<file path="config.mk">
export PLATFORM = ihp-sg13g2
export DESIGN_NAME = edge_debouncer
export DESIGN_NICKNAME = d
export VERILOG_FILES = /design/src/rtl/edge_debouncer.sv
export SDC_FILE = /design/constraint.sdc
export NUM_CORES = 1
export LEC_CHECK = 0
export CORE_AREA = 18 18 81 84
export CTS_BUF_LIST = sg13g2_buf_16
export CTS_CLUSTER_DIAMETER = 120
export DETAILED_ROUTE_END_ITERATION = 7
export DIE_AREA = 0 0 99 102
export DONT_BUFFER_PORTS = 1
export PLACE_DENSITY = 0.35
export SKIP_LAST_GASP = 1
export SYNTH_ARGS = -nofsm -noshare
export SYNTH_HDL_FRONTEND = slang
export SYNTH_SLANG_ARGS = --single-unit
</file>
<file path="constraint.sdc">
create_clock -name clk -period 0.8 [get_ports clk]
set_input_delay 0.04 -clock clk [delete_from_list [all_inputs] [get_ports clk]]
set_output_delay 0.04 -clock clk [all_outputs]
set_load 0.01 [all_outputs]
</file>
<file path="src/rtl/edge_debouncer.sv">
// ---------------------------------------------------------------------------
// edge_debouncer
//
// Debounces a raw, asynchronous level such as a button or switch. The input
// first passes through a two-flop synchronizer. A four-state FSM then accepts
// a new level only after it has been seen on DEBOUNCE_CYCLES consecutive
// clock edges. When a level is accepted, the block updates the registered
// level and emits a one-cycle rise or fall pulse.
//
// Parameters
//   DEBOUNCE_CYCLES : consecutive samples a new level must persist (2..2**CNT_W)
//   CNT_W           : width of the qualification counter
//
// Ports
//   clk  : clock; all state updates on the rising edge
//   rst  : asynchronous, active-high reset
//   din  : raw asynchronous input level
//   q    : debounced, clk-synchronous level (registered)
//   rise : one-cycle pulse when q goes 0->1 (registered)
//   fall : one-cycle pulse when q goes 1->0 (registered)
//   busy : high while a candidate level change is being qualified
//
// Latency: suppose din changes and holds, and edge k is the first edge to
// capture the new value into s1. Then q and the pulse update at edge
// k+DEBOUNCE_CYCLES+1.
// ---------------------------------------------------------------------------
module edge_debouncer #(
    parameter int DEBOUNCE_CYCLES = 8,
    parameter int CNT_W           = 4
) (
    input  logic clk,
    input  logic rst,
    input  logic din,
    output logic q,
    output logic rise,
    output logic fall,
    output logic busy
);

    // The counter value on the cycle that accepts the candidate level.
    // It counts from 1 on WAIT_* entry, so the accepting edge is the
    // DEBOUNCE_CYCLES-th consecutive sample of the new level.
    localparam logic [CNT_W-1:0] CNT_LAST = CNT_W'(DEBOUNCE_CYCLES - 1);
    localparam logic [CNT_W-1:0] CNT_ONE  = CNT_W'(1);

    typedef enum logic [1:0] {
        STABLE_LO = 2'd0,
        WAIT_HI   = 2'd1,
        STABLE_HI = 2'd2,
        WAIT_LO   = 2'd3
    } state_e;

    // -----------------------------------------------------------------------
    // Registers
    // -----------------------------------------------------------------------
    logic             s1_q, s2_q;
    state_e           state_q, state_d;
    logic [CNT_W-1:0] cnt_q,   cnt_d;
    logic             dout_q,  dout_d;
    logic             rise_q,  rise_d;
    logic             fall_q,  fall_d;

    // Two-flop synchronizer. Only s2_q is allowed to reach the FSM.
    always_ff @(posedge clk or posedge rst) begin
        if (rst) begin
            s1_q <= 1'b0;
            s2_q <= 1'b0;
        end else begin
            s1_q <= din;
            s2_q <= s1_q;
        end
    end

    // FSM state and datapath registers
    always_ff @(posedge clk or posedge rst) begin
        if (rst) begin
            state_q <= STABLE_LO;
            cnt_q   <= '0;
            dout_q  <= 1'b0;
            rise_q  <= 1'b0;
            fall_q  <= 1'b0;
        end else begin
            state_q <= state_d;
            cnt_q   <= cnt_d;
            dout_q  <= dout_d;
            rise_q  <= rise_d;
            fall_q  <= fall_d;
        end
    end

    // -----------------------------------------------------------------------
    // Next-state logic
    // By default the block holds the level, holds the count and emits no
    // pulse. Pulses are recomputed every cycle, so each one lasts exactly
    // one cycle. Any sample of the opposite level during WAIT_* drops back
    // to the stable state and clears the count. A later attempt therefore
    // restarts from 1 with no partial credit.
    // -----------------------------------------------------------------------
    always_comb begin
        state_d = state_q;
        cnt_d   = cnt_q;
        dout_d  = dout_q;
        rise_d  = 1'b0;
        fall_d  = 1'b0;

        unique case (state_q)
            STABLE_LO: begin
                if (s2_q) begin
                    state_d = WAIT_HI;
                    cnt_d   = CNT_ONE;
                end else begin
                    cnt_d   = '0;
                end
            end

            WAIT_HI: begin
                if (!s2_q) begin
                    state_d = STABLE_LO;
                    cnt_d   = '0;
                end else if (cnt_q == CNT_LAST) begin
                    state_d = STABLE_HI;
                    cnt_d   = '0;
                    dout_d  = 1'b1;
                    rise_d  = 1'b1;
                end else begin
                    cnt_d   = cnt_q + CNT_ONE;
                end
            end

            STABLE_HI: begin
                if (!s2_q) begin
                    state_d = WAIT_LO;
                    cnt_d   = CNT_ONE;
                end else begin
                    cnt_d   = '0;
                end
            end

            WAIT_LO: begin
                if (s2_q) begin
                    state_d = STABLE_HI;
                    cnt_d   = '0;
                end else if (cnt_q == CNT_LAST) begin
                    state_d = STABLE_LO;
                    cnt_d   = '0;
                    dout_d  = 1'b0;
                    fall_d  = 1'b1;
                end else begin
                    cnt_d   = cnt_q + CNT_ONE;
                end
            end

            default: begin
                state_d = STABLE_LO;
                cnt_d   = '0;
            end
        endcase
    end

    // -----------------------------------------------------------------------
    // Outputs
    // busy is decoded only from the state register. This keeps it glitch-free
    // and aligned with q, rise and fall.
    // -----------------------------------------------------------------------
    assign q    = dout_q;
    assign rise = rise_q;
    assign fall = fall_q;
    assign busy = (state_q == WAIT_HI) || (state_q == WAIT_LO);

    // -----------------------------------------------------------------------
    // Invariants
    // -----------------------------------------------------------------------
    a_no_dual_pulse: assert property (@(posedge clk) disable iff (rst)
        !(rise_q && fall_q));

    a_cnt_bound: assert property (@(posedge clk) disable iff (rst)
        cnt_q <= CNT_LAST);

    // The level always agrees with the stable state it was accepted into.
    a_level_state: assert property (@(posedge clk) disable iff (rst)
        (state_q == STABLE_HI) -> dout_q);

endmodule

</file>
==> reports/qor.csv, run 1 <==
stage,metric,value,unit
floorplan,FP Rows,17,
final_layout,fraction of final layout cells sized beyond drive strength 1,0.08696,
worst_setup_path,Reg2Reg Depth,3,
run_status,outcome,completed,
power,Tot Pwr,1.499,mW
worst_setup_path,cell chain of the critical path,and3_1 -> nand3_1 -> mux2_1,
clock_tree,TritonCTS clock tree,built,
worst_setup_path,Worst EP required,800,ps
placement,GP Congestion,0.4529,
detailed_routing,vias,275,
clock_tree,later-pin clock latency in the skew report,120,ps
sta,post-route setup slack,44.84,ps
final_layout,"Area growth, synth to finish",25.29,%
detailed_routing,Pre-Repair DR Iteration Count,2,
global_routing,vias in the first global route,303,
floorplan,starting density of the core,0.1932,
worst_setup_path,"CP delay by family, top",simple AND/OR/NAND/NOR gates,
global_routing,grt ovf,0,
final_layout,"Design Area, Final",970.7,um2
detailed_routing,vias per inst,5.978,
logic_synthesis,Post-Syn Area,774.7,um2
global_routing,largest net degree at the start of global routing,9,
final_layout,number of fillers in the final layout,280,
sta,min cycle time layout,755.2,ps
worst_setup_path,"reg-to-reg slack, setup",40,ps
logic_synthesis,Post-Synthesis Cells,36,
worst_setup_path,crit path buf inv count,0,
power,Leak Pwr,194.0,nW
logic_synthesis,area share of the largest cell type after synthesis,0.6956,
sta,final hold vios,0,
clock_tree,Post-CTS Setup Bufs,0,
placement,dpl ws,42.16,ps
power,P per Cell Area,1544,mW/mm2
sta,final setup TNS,0,ps
detailed_routing,Avg WL per Cell,22.72,um
floorplan,chip width,99,um
worst_setup_path,slowest CP cell,dfrbpq_1,
logic_synthesis,cell taking the most area after synthesis,dfrbpq_1,
floorplan,Placeable Area,0.004010,mm2
final_layout,fin nets,50,
detailed_routing,First DRT Iteration DRCs,7,
final_layout,ANT cells,0,
sta,Worst Max-Slew Pin Slew,200.7,ps
detailed_routing,total wire length,1045,um
global_routing,gr usage total,0.01627,
sta,max-slew violations,0,
clock_tree,TritonCTS Buffers,3,
detailed_routing,DRC,0,
detailed_routing,number of nets with antenna violations after routing,0,
final_layout,"most common cell after layout, fill and taps aside",dfrbpq_1,
power,VDD IR-drop max,2.896,mV
worst_setup_path,Max stage delay on crit path,210,ps
worst_setup_path,CP Class,reg2reg,
sta,Max Clock Skew,0.7559,ps
placement,count of input and output buffers,0,
logic_synthesis,synth top area cells,"dfrbpq_1 70%, xor2_1 3.7%, nand3_1 3.5%",
final_layout,Final Util,0.2421,
sta,normalized max-slew margin,0.9199,
sta,max-fanout violation count,0,
clock_tree,root cell of the clock tree,buf_16,
placement,Post-DP Area,812.9,um2
global_routing,first-pass GRT wire length,1785,um
worst_setup_path,critical path arrival,760,ps
flow_run,number of max-cap violations,0,
global_routing,initial antenna violation count,0,
sta,RSZ-0062 raised after global routing,false,
floorplan,Die H,102,um
min_path,HP Start,s1_q,
final_layout,most frequent cells in the layout,"11 x dfrbpq_1, 5 x inv_1, 4 x buf_1",
logic_synthesis,synth unique cells,15,
floorplan,Tap Count,0,
sta,Max Clk Rate,1324,MHz
min_path,min-delay worst type,reg2reg,
clock_tree,Worst-path clk slew,20,ps
logic_synthesis,Mapped Avg Cell Area,21.52,um2
clock_tree,Clock Tree Buf Depth,2,
logic_synthesis,Yosys reg bits,11,
worst_setup_path,Stages on worst setup path,3,
floorplan,top-level port count,7,
placement,Post-DP HPWL,855.1,um
worst_setup_path,endpoint class of the critical path,flop,
sta,setup violators final,0,
worst_setup_path,type of origin of the critical path,flop,
min_path,Hold Path End,s2_q,
logic_synthesis,number of synthesis warnings,1,
clock_tree,Max H-tree Level,1,
sta,final worst-path cycle share,0.9440,
worst_setup_path,crit-path max FO,4,
floorplan,die area,0.01010,mm2
logic_synthesis,Mapped Nets,39,
logic_synthesis,post-synthesis sequential area ratio,0.6956,
worst_setup_path,worst r2r src,cnt_q[1],
worst_setup_path,worst r2r dst,state_q[1],
min_path,WHS Path Cells,0,
clock_tree,Sink Count,11,
[layout make-up]
type                       count  area, um2  share of cell area
sequential                    11      538.9              0.5551
multi-input combinational     21      214.1              0.2206
clock buffer                   3      136.1              0.1402
timing repair buffer           6      54.43             0.05607
inverter                       4      21.77             0.02243
clock inverter                 1      5.443            0.005607
[cells by family (layout without fill, tap and decap cells)]
group | Yosys count | after routing | share of synthesized area
AO/OA/AOI/OAI | 2 | 2 | 0.02342
buffers and inverters | 4 | 14 | 0.02810
XOR/XNOR | 3 | 3 | 0.05621
AND/OR/NAND/NOR | 15 | 15 | 0.1733
multiplexers | 1 | 1 | 0.02342
flip-flops | 11 | 11 | 0.6956
[Yosys cell counts, drive strengths merged]
cell type and count:
mux2 1, dfrbpq 11, nand3b 1, inv 4
nand4 1, xor2 2, and3 1, nand3 3
nor2 3, nor3 2, a21oi 1, and2 1
o21ai 1, nand2 3, xnor2 1
[how the worst max path moves through the flow]
stage | from | to
after floorplan | cnt_q[0] | state_q[1]
after global placement | cnt_q[2] | state_q[1]
after detailed placement | cnt_q[2] | state_q[1]
after CTS | cnt_q[2] | state_q[1]
after global routing | cnt_q[2] | state_q[1]
final | cnt_q[1] | state_q[1]
[registers in the layout, indices dropped and copies added (netlist names)]
register and flops:
cnt_q 4, state_q 2, fall 1, q 1
rise 1, s1_q 1, s2_q 1
[through the flow]
stage,std cells,hold slack [ps]
CTS,46,190.2
floorplan,36,72.23
finish,46,190.9
global route,46,200.3
detailed placement,41,72.56
global placement,41,72.67
[where the power goes]
| part | total, mW | switching (mW) | internal, mW |
|---|---|---|---|
| Sequential | 0.754 | 0.00646 | 0.748 |
| Clock | 0.713 | 0.164 | 0.549 |
| Combinational | 0.0316 | 0.0181 | 0.0136 |
| Total | 1.50 | 0.188 | 1.31 |
[metal layers]
layer	routed length, um	vias up	GRT usage
Metal2	566	127	0.03714
Metal1	-	148	-
Metal4	0	0	0
Metal3	479	0	0.02861
Metal5	0	-	0
[what timing repair did]
action	in CTS	in global routing
resized for setup	0	0
hold buffers	1	0
endpoints found under the hold margin	1	0
Note: power is estimated with default switching activity, not from simulation.
==> run 2, diff against run 1 <==
--- a/config.mk
+++ b/config.mk
@@ -5,12 +5,14 @@
 export SDC_FILE = /design/constraint.sdc
 export NUM_CORES = 1
 export LEC_CHECK = 0
+export ABC_CLOCK_PERIOD_IN_PS = 800
 export CORE_AREA = 18 18 81 84
 export CTS_BUF_LIST = sg13g2_buf_16
 export CTS_CLUSTER_DIAMETER = 120
 export DETAILED_ROUTE_END_ITERATION = 7
 export DIE_AREA = 0 0 99 102
 export DONT_BUFFER_PORTS = 1
+export MAX_ROUTING_LAYER = Metal4
 export PLACE_DENSITY = 0.35
 export SKIP_LAST_GASP = 1
 export SYNTH_ARGS = -nofsm -noshare
==> constraint.sdc (replaced) <==
create_clock -name clk -period 0.8 [get_ports clk]
set_input_delay 0.04 -clock clk [delete_from_list [all_inputs] [get_ports clk]]
set_output_delay 0.04 -clock clk [all_outputs]
set_load 0.1 [all_outputs]
==> reports/qor.csv, run 2 (synthesis gave the netlist of run 1 again) <==
stage,metric,value,unit,change
floorplan,Die H,102,um,unchanged
clock_tree,root cell of the clock tree,buf_16,,unchanged
power,VDD IR-drop max,3.414,mV,was 2.896 mV
worst_setup_path,"reg-to-reg slack, setup",50,ps,was 40 ps
floorplan,die area,0.01010,mm2,unchanged
min_path,min-delay worst type,reg2reg,,unchanged
final_layout,most frequent cells in the layout,"8 x dfrbpq_1, 5 x inv_1, 4 x buf_2",,"was 11 x dfrbpq_1, 5 x inv_1, 4 x buf_1"
detailed_routing,Avg WL per Cell,20.65,um,was 22.72 um
final_layout,"most common cell after layout, fill and taps aside",dfrbpq_1,,unchanged
final_layout,largest registers,"cnt_q (4), state_q (2)",,unchanged
power,Tot Pwr,1.505,mW,was 1.499 mW
global_routing,grt ovf,0,,unchanged
floorplan,FP Rows,17,,unchanged
worst_setup_path,worst r2r dst,state_q[1],,unchanged
worst_setup_path,Reg2Reg Depth,3,,unchanged
detailed_routing,total wire length,991,um,was 1045 um
sta,normalized max-slew margin,0.9145,,was 0.9199
final_layout,ANT cells,0,,unchanged
global_routing,largest net degree at the start of global routing,9,,unchanged
clock_tree,Worst-path clk slew,20,ps,about the same
placement,count of input and output buffers,0,,unchanged
run_status,outcome,completed,,unchanged
detailed_routing,number of nets with antenna violations after routing,0,,unchanged
sta,max-slew violations,0,,unchanged
sta,Max Clock Skew,0.7194,ps,was 0.7559 ps
sta,worst hold slack,195.8,ps,was 190.9 ps
worst_setup_path,cell chain of the critical path,and3_1 -> nand3_1 -> mux2_1,,unchanged
final_layout,max reg flops,4,,unchanged
sta,final setup TNS,0,ps,unchanged
sta,Max Clk Rate,1328,MHz,was 1324 MHz
global_routing,vias in the first global route,294,,was 303
detailed_routing,Metal3 wire len,492,um,was 479 um
global_routing,Metal4 Use GR,0,,unchanged
worst_setup_path,worst r2r src,cnt_q[2],,was cnt_q[1]
detailed_routing,Routed Metal2 length,499,um,was 566 um
worst_setup_path,"CP delay by family, top",simple AND/OR/NAND/NOR gates,,unchanged
min_path,WHS Path Cells,0,,unchanged
worst_setup_path,CP Class,reg2reg,,unchanged
min_path,Hold Path End,s2_q,,unchanged
detailed_routing,vias,265,,was 275
floorplan,chip width,99,um,unchanged
final_layout,Final Util,0.2502,,was 0.2421
placement,dpl ws,28.94,ps,was 42.16 ps
floorplan,Tap Count,0,,unchanged
floorplan,starting density of the core,0.1932,,unchanged
detailed_routing,First DRT Iteration DRCs,2,,was 7
final_layout,fraction of final layout cells sized beyond drive strength 1,0.2292,,was 0.08696
clock_tree,later-pin clock latency in the skew report,120,ps,about the same
detailed_routing,vias per inst,5.521,,was 5.978
clock_tree,TritonCTS Buffers,3,,unchanged
detailed_routing,routed wl Metal4,0,um,unchanged
clock_tree,Max H-tree Level,1,,unchanged
clock_tree,Clock Tree Buf Depth,2,,unchanged
sta,RSZ-0062 raised after global routing,false,,unchanged
global_routing,initial antenna violation count,0,,unchanged
detailed_routing,Pre-Repair DR Iteration Count,2,,unchanged
worst_setup_path,type of origin of the critical path,flop,,unchanged
worst_setup_path,crit-path max FO,3,,was 4
final_layout,"Area growth, synth to finish",29.51,%,was 25.29%
sta,final hold vios,0,,unchanged
sta,setup violators final,0,,unchanged
sta,Worst Max-Slew Pin Slew,214.4,ps,was 200.7 ps
worst_setup_path,critical path arrival,750,ps,was 760 ps
flow_run,number of max-cap violations,0,,unchanged
worst_setup_path,Worst EP required,800,ps,about the same
placement,GP Congestion,0.5435,,was 0.4529
final_layout,fin nets,52,,was 50
sta,max-fanout violation count,0,,unchanged
worst_setup_path,crit path buf inv count,0,,unchanged
placement,Post-DP HPWL,825.2,um,was 855.1 um
final_layout,Largest Register,cnt_q,,unchanged
global_routing,first-pass GRT wire length,1706,um,was 1785 um
floorplan,Placeable Area,0.004010,mm2,unchanged
power,Leak Pwr,193.3,nW,was 194.0 nW
worst_setup_path,Max stage delay on crit path,200,ps,was 210 ps
global_routing,GR peak layer,Metal2,,unchanged
sta,min cycle time layout,753.2,ps,was 755.2 ps
detailed_routing,DRC,0,,unchanged
global_routing,gr usage total,0.02117,,was 0.01627
clock_tree,TritonCTS clock tree,built,,unchanged
clock_tree,Sink Count,11,,unchanged
power,P per Cell Area,1500,mW/mm2,was 1544 mW/mm2
floorplan,top-level port count,7,,unchanged
min_path,HP Start,s1_q,,unchanged
sta,final worst-path cycle share,0.9416,,was 0.9440
global_routing,Metal2 Use GR,0.03479,,was 0.03714
global_routing,Global Route Metal3 Usage,0.02713,,was 0.02861
worst_setup_path,endpoint class of the critical path,flop,,unchanged
sta,post-route setup slack,46.76,ps,was 44.84 ps
worst_setup_path,slowest CP cell,dfrbpq_1,,unchanged
## run 2: worst max path at each step
stage / start / end / slack [ps] / cells after the start
floorplan: state_q[0] / q / 20 / 3
global placement: cnt_q[0] / state_q[1] / 50 / 3
detailed placement: cnt_q[0] / state_q[1] / 30 / 3
CTS: cnt_q[0] / state_q[1] / 20 / 3
global route: cnt_q[2] / state_q[1] / 0.05 / 3
finish: cnt_q[2] / state_q[1] / 50 / 3
## run 2: report_power, final
| part | switching (mW) | internal (mW) | total (mW) |
|---|---|---|---|
| Sequential | 0.00860 | 0.751 | 0.760 |
| Clock | 0.158 | 0.549 | 0.707 |
| Combinational | 0.0239 | 0.0143 | 0.0382 |
| Total | 0.190 | 1.31 | 1.51 |
## run 2: routing by layer
| metal | share of wire | vias to the layer above |
|---|---|---|
| Metal2 | 0.50 | 113 |
| Metal1 | - | 152 |
| Metal5 | 0 | - |
| Metal3 | 0.50 | 0 |
| Metal4 | 0 | 0 |
## run 2: final cells by class
class | instances | area, um2
Clock buffer | 3 | 136.1
Clock inverter | 1 | 5.443
Fill cell | 281 | 3006
Inverter | 4 | 21.77
Multi-Input combinational cell | 21 | 214.1
Sequential cell | 11 | 544.3
Timing Repair Buffer | 8 | 81.65
## run 2: repair_timing
item	4_1_cts	5_1_grt
hold endpoints to repair	1	0
hold buffers	1	0
endpoints found under the setup margin	0	1
resized for setup	0	2
setup buffers	0	0
## run 2: metrics by stage
step,std cells,area [um2]
floorplan,36,776.6
global placement,43,841.9
detailed placement,43,841.9
CTS,48,999.7
global route,48,1003
finish,48,1003
## run 2: worst reg2reg max path: stages, from the launching register on
cell and delay, ps:
dfrbpq_1 200, and3_1 160, nand3_1 120, mux2_1 160
==> run 3, diff against run 2 <==
--- a/config.mk
+++ b/config.mk
@@ -5,7 +5,7 @@
 export SDC_FILE = /design/constraint.sdc
 export NUM_CORES = 1
 export LEC_CHECK = 0
-export ABC_CLOCK_PERIOD_IN_PS = 800
+export ABC_CLOCK_PERIOD_IN_PS = 950
 export CORE_AREA = 18 18 81 84
 export CTS_BUF_LIST = sg13g2_buf_16
 export CTS_CLUSTER_DIAMETER = 120
==> constraint.sdc (replaced) <==
create_clock -name clk -period 0.95 [get_ports clk]
set_input_delay 0.0475 -clock clk [delete_from_list [all_inputs] [get_ports clk]]
set_output_delay 0.0475 -clock clk [all_outputs]
set_load 0.1 [all_outputs]
==> reports/qor.csv, run 3 (synthesis gave the netlist of run 1 again) <==
stage,metric,value,unit,change
run_status,outcome,completed,,unchanged
final_layout,most frequent cells in the layout,"10 x dfrbpq_1, 5 x inv_1",,"was 8 x dfrbpq_1, 5 x inv_1, 4 x buf_2"
detailed_routing,vias per inst,6.000,,was 5.521
final_layout,"Area growth, synth to finish",23.89,%,was 29.51%
detailed_routing,DRC,0,,unchanged
sta,max-slew violations,0,,unchanged
placement,count of input and output buffers,0,,unchanged
global_routing,first-pass GRT wire length,1764,um,was 1706 um
floorplan,starting density of the core,0.1932,,unchanged
global_routing,GR peak layer,Metal2,,unchanged
detailed_routing,Avg WL per Cell,23.23,um,was 20.65 um
clock_tree,Clock Tree Buf Depth,2,,unchanged
sta,setup violators final,0,,unchanged
detailed_routing,Metal3 wire len,476,um,was 492 um
final_layout,fraction of final layout cells sized beyond drive strength 1,0.1364,,was 0.2292
final_layout,number of fillers in the final layout,282,,was 281
global_routing,Metal2 Use GR,0.03949,,was 0.03479
clock_tree,TritonCTS clock tree,built,,unchanged
detailed_routing,number of nets with antenna violations after routing,0,,unchanged
sta,final setup TNS,0,ps,unchanged
global_routing,grt ovf,0,,unchanged
placement,dpl ws,160.5,ps,was 28.94 ps
worst_setup_path,type of origin of the critical path,flop,,unchanged
floorplan,top-level port count,7,,unchanged
floorplan,Placeable Area,0.004010,mm2,unchanged
power,sw frac,0.1288,,was 0.1266
flow_run,number of max-cap violations,0,,unchanged
global_routing,initial antenna violation count,0,,unchanged
sta,Max Clock Skew,0.6401,ps,was 0.7194 ps
global_routing,Metal4 Use GR,0,,unchanged
power,Clock power frac,0.473,,was 0.470
global_routing,largest net degree at the start of global routing,8,,was 9
worst_setup_path,Worst EP required,950,ps,was 800 ps
final_layout,max reg flops,4,,unchanged
min_path,min-delay worst type,in2async,,was reg2reg
placement,Post-DP Area,802.0,um2,was 841.9 um2
final_layout,ANT cells,0,,unchanged
power,combinational fraction of design power,0.022,,was 0.025
detailed_routing,routed wl Metal4,0,um,unchanged
placement,GP Congestion,0.5538,,was 0.5435
clock_tree,Sink Count,11,,unchanged
power,P per Cell Area,1319,mW/mm2,was 1500 mW/mm2
power,VDD IR-drop max,9.737,mV,was 3.414 mV
power,Psw,0.1631,mW,was 0.1905 mW
sta,RSZ-0062 raised after global routing,false,,unchanged
clock_tree,Worst-path clk slew,20,ps,about the same
floorplan,die area,0.01010,mm2,unchanged
power,Leak Pwr,194.7,nW,was 193.3 nW
final_layout,"Design Area, Final",959.8,um2,was 0.001003 mm2
final_layout,"most common cell after layout, fill and taps aside",dfrbpq_1,,unchanged
worst_setup_path,endpoint class of the critical path,flop,,unchanged
clock_tree,later-pin clock latency in the skew report,120,ps,about the same
clock_tree,TritonCTS Buffers,3,,unchanged
sta,final worst-path cycle share,0.8293,,was 0.9416
global_routing,gr usage total,0.02261,,was 0.02117
worst_setup_path,critical path arrival,790,ps,was 750 ps
detailed_routing,vias,264,,was 265
final_layout,Final Util,0.2394,,was 0.2502
floorplan,chip width,99,um,unchanged
sta,min cycle time layout,787.8,ps,was 753.2 ps
sta,normalized max-slew margin,0.8332,,was 0.9145
detailed_routing,total wire length,1022,um,was 991 um
sta,Max Clk Rate,1269,MHz,was 1328 MHz
worst_setup_path,CP Class,reg2reg,,unchanged
final_layout,Largest Register,cnt_q,,unchanged
sta,max-fanout violation count,0,,unchanged
power,Internal,1.102,mW,was 1.314 mW
sta,Worst Max-Slew Pin Slew,418.4,ps,was 214.4 ps
power,sequential cell fraction of total power,0.505,,about the same
clock_tree,root cell of the clock tree,buf_16,,unchanged
detailed_routing,Routed Metal2 length,545,um,was 499 um
clock_tree,Max H-tree Level,1,,unchanged
worst_setup_path,crit-path max FO,5,,was 3
final_layout,fin nets,48,,was 52
sta,post-route setup slack,162.2,ps,was 46.76 ps
floorplan,Tap Count,0,,unchanged
global_routing,vias in the first global route,304,,was 294
detailed_routing,Pre-Repair DR Iteration Count,3,,was 2
floorplan,FP Rows,17,,unchanged
detailed_routing,First DRT Iteration DRCs,3,,was 2
floorplan,Die H,102,um,unchanged
final_layout,largest registers,"cnt_q (4), state_q (2)",,unchanged
global_routing,Global Route Metal3 Usage,0.02713,,unchanged
placement,Post-DP HPWL,799.1,um,was 825.2 um
sta,final hold vios,0,,unchanged
[run 3: cell types whose count changed in the layout (fill, tap and decap cells not counted), sizes merged]
cell,change
buf,-4
[run 3: power groups by stage]
| stage | Sequential, mW | Combinational (mW) | Clock [mW] |
|---|---|---|---|
| global placement | 0.643 | 0.0260 | 0 |
| CTS | 0.639 | 0.0289 | 0.610 |
| floorplan | 0.648 | 0.0132 | 0 |
| global route | 0.640 | 0.0313 | 0.629 |
| detailed placement | 0.643 | 0.0262 | 0 |
| finish | 0.639 | 0.0284 | 0.598 |
[run 3: final cells by class]
cell class | instances | area (um2) | area share
Multi-Input combinational cell | 21 | 214.1 | 0.2231
Timing Repair Buffer | 4 | 41.73 | 0.04348
Inverter | 4 | 21.77 | 0.02268
Clock buffer | 3 | 136.1 | 0.1418
Clock inverter | 1 | 5.443 | 0.005671
Sequential cell | 11 | 540.7 | 0.5633
[run 3: final timing paths]
check                          from         end  slack (ps)  cells after the start
max reg2reg                cnt_q[0]  state_q[1]         160                      3
min reg2reg                    s1_q        s2_q         190                      0
min                             rst    cnt_q[1]         150                      1
max in group asynchronous       rst           q         530                      2
min in group clk               s1_q        s2_q         190                      0
max                        cnt_q[0]  state_q[1]         160                      3
[run 3: critical path, stage by stage, from the launching register on]
cell and delay [ps]:
dfrbpq_1 220, and3_1 170, nand3_1 130, mux2_1 150
[run 3: layer usage]
metal	part of all wire	vias to the layer above
Metal1	-	145
Metal2	0.53	119
Metal3	0.47	0
Metal4	0	0
Metal5	0	-
[run 3: timing repair]
action,4_1_cts,5_1_grt
endpoints found under the hold margin,1,0
resized for setup,0,0
hold buffers,1,0
setup buffers,0,0
[run 3: per-stage QoR]
stage	std cells	hold slack [ps]	power [mW]
6_report	44	151.1	1.266
5_1_grt	44	168.2	1.301
4_1_cts	44	154.2	1.278
3_5_place_dp	39	80.03	0.6692
3_3_place_gp	39	80.11	0.6686
2_1_floorplan	36	79.73	0.6614
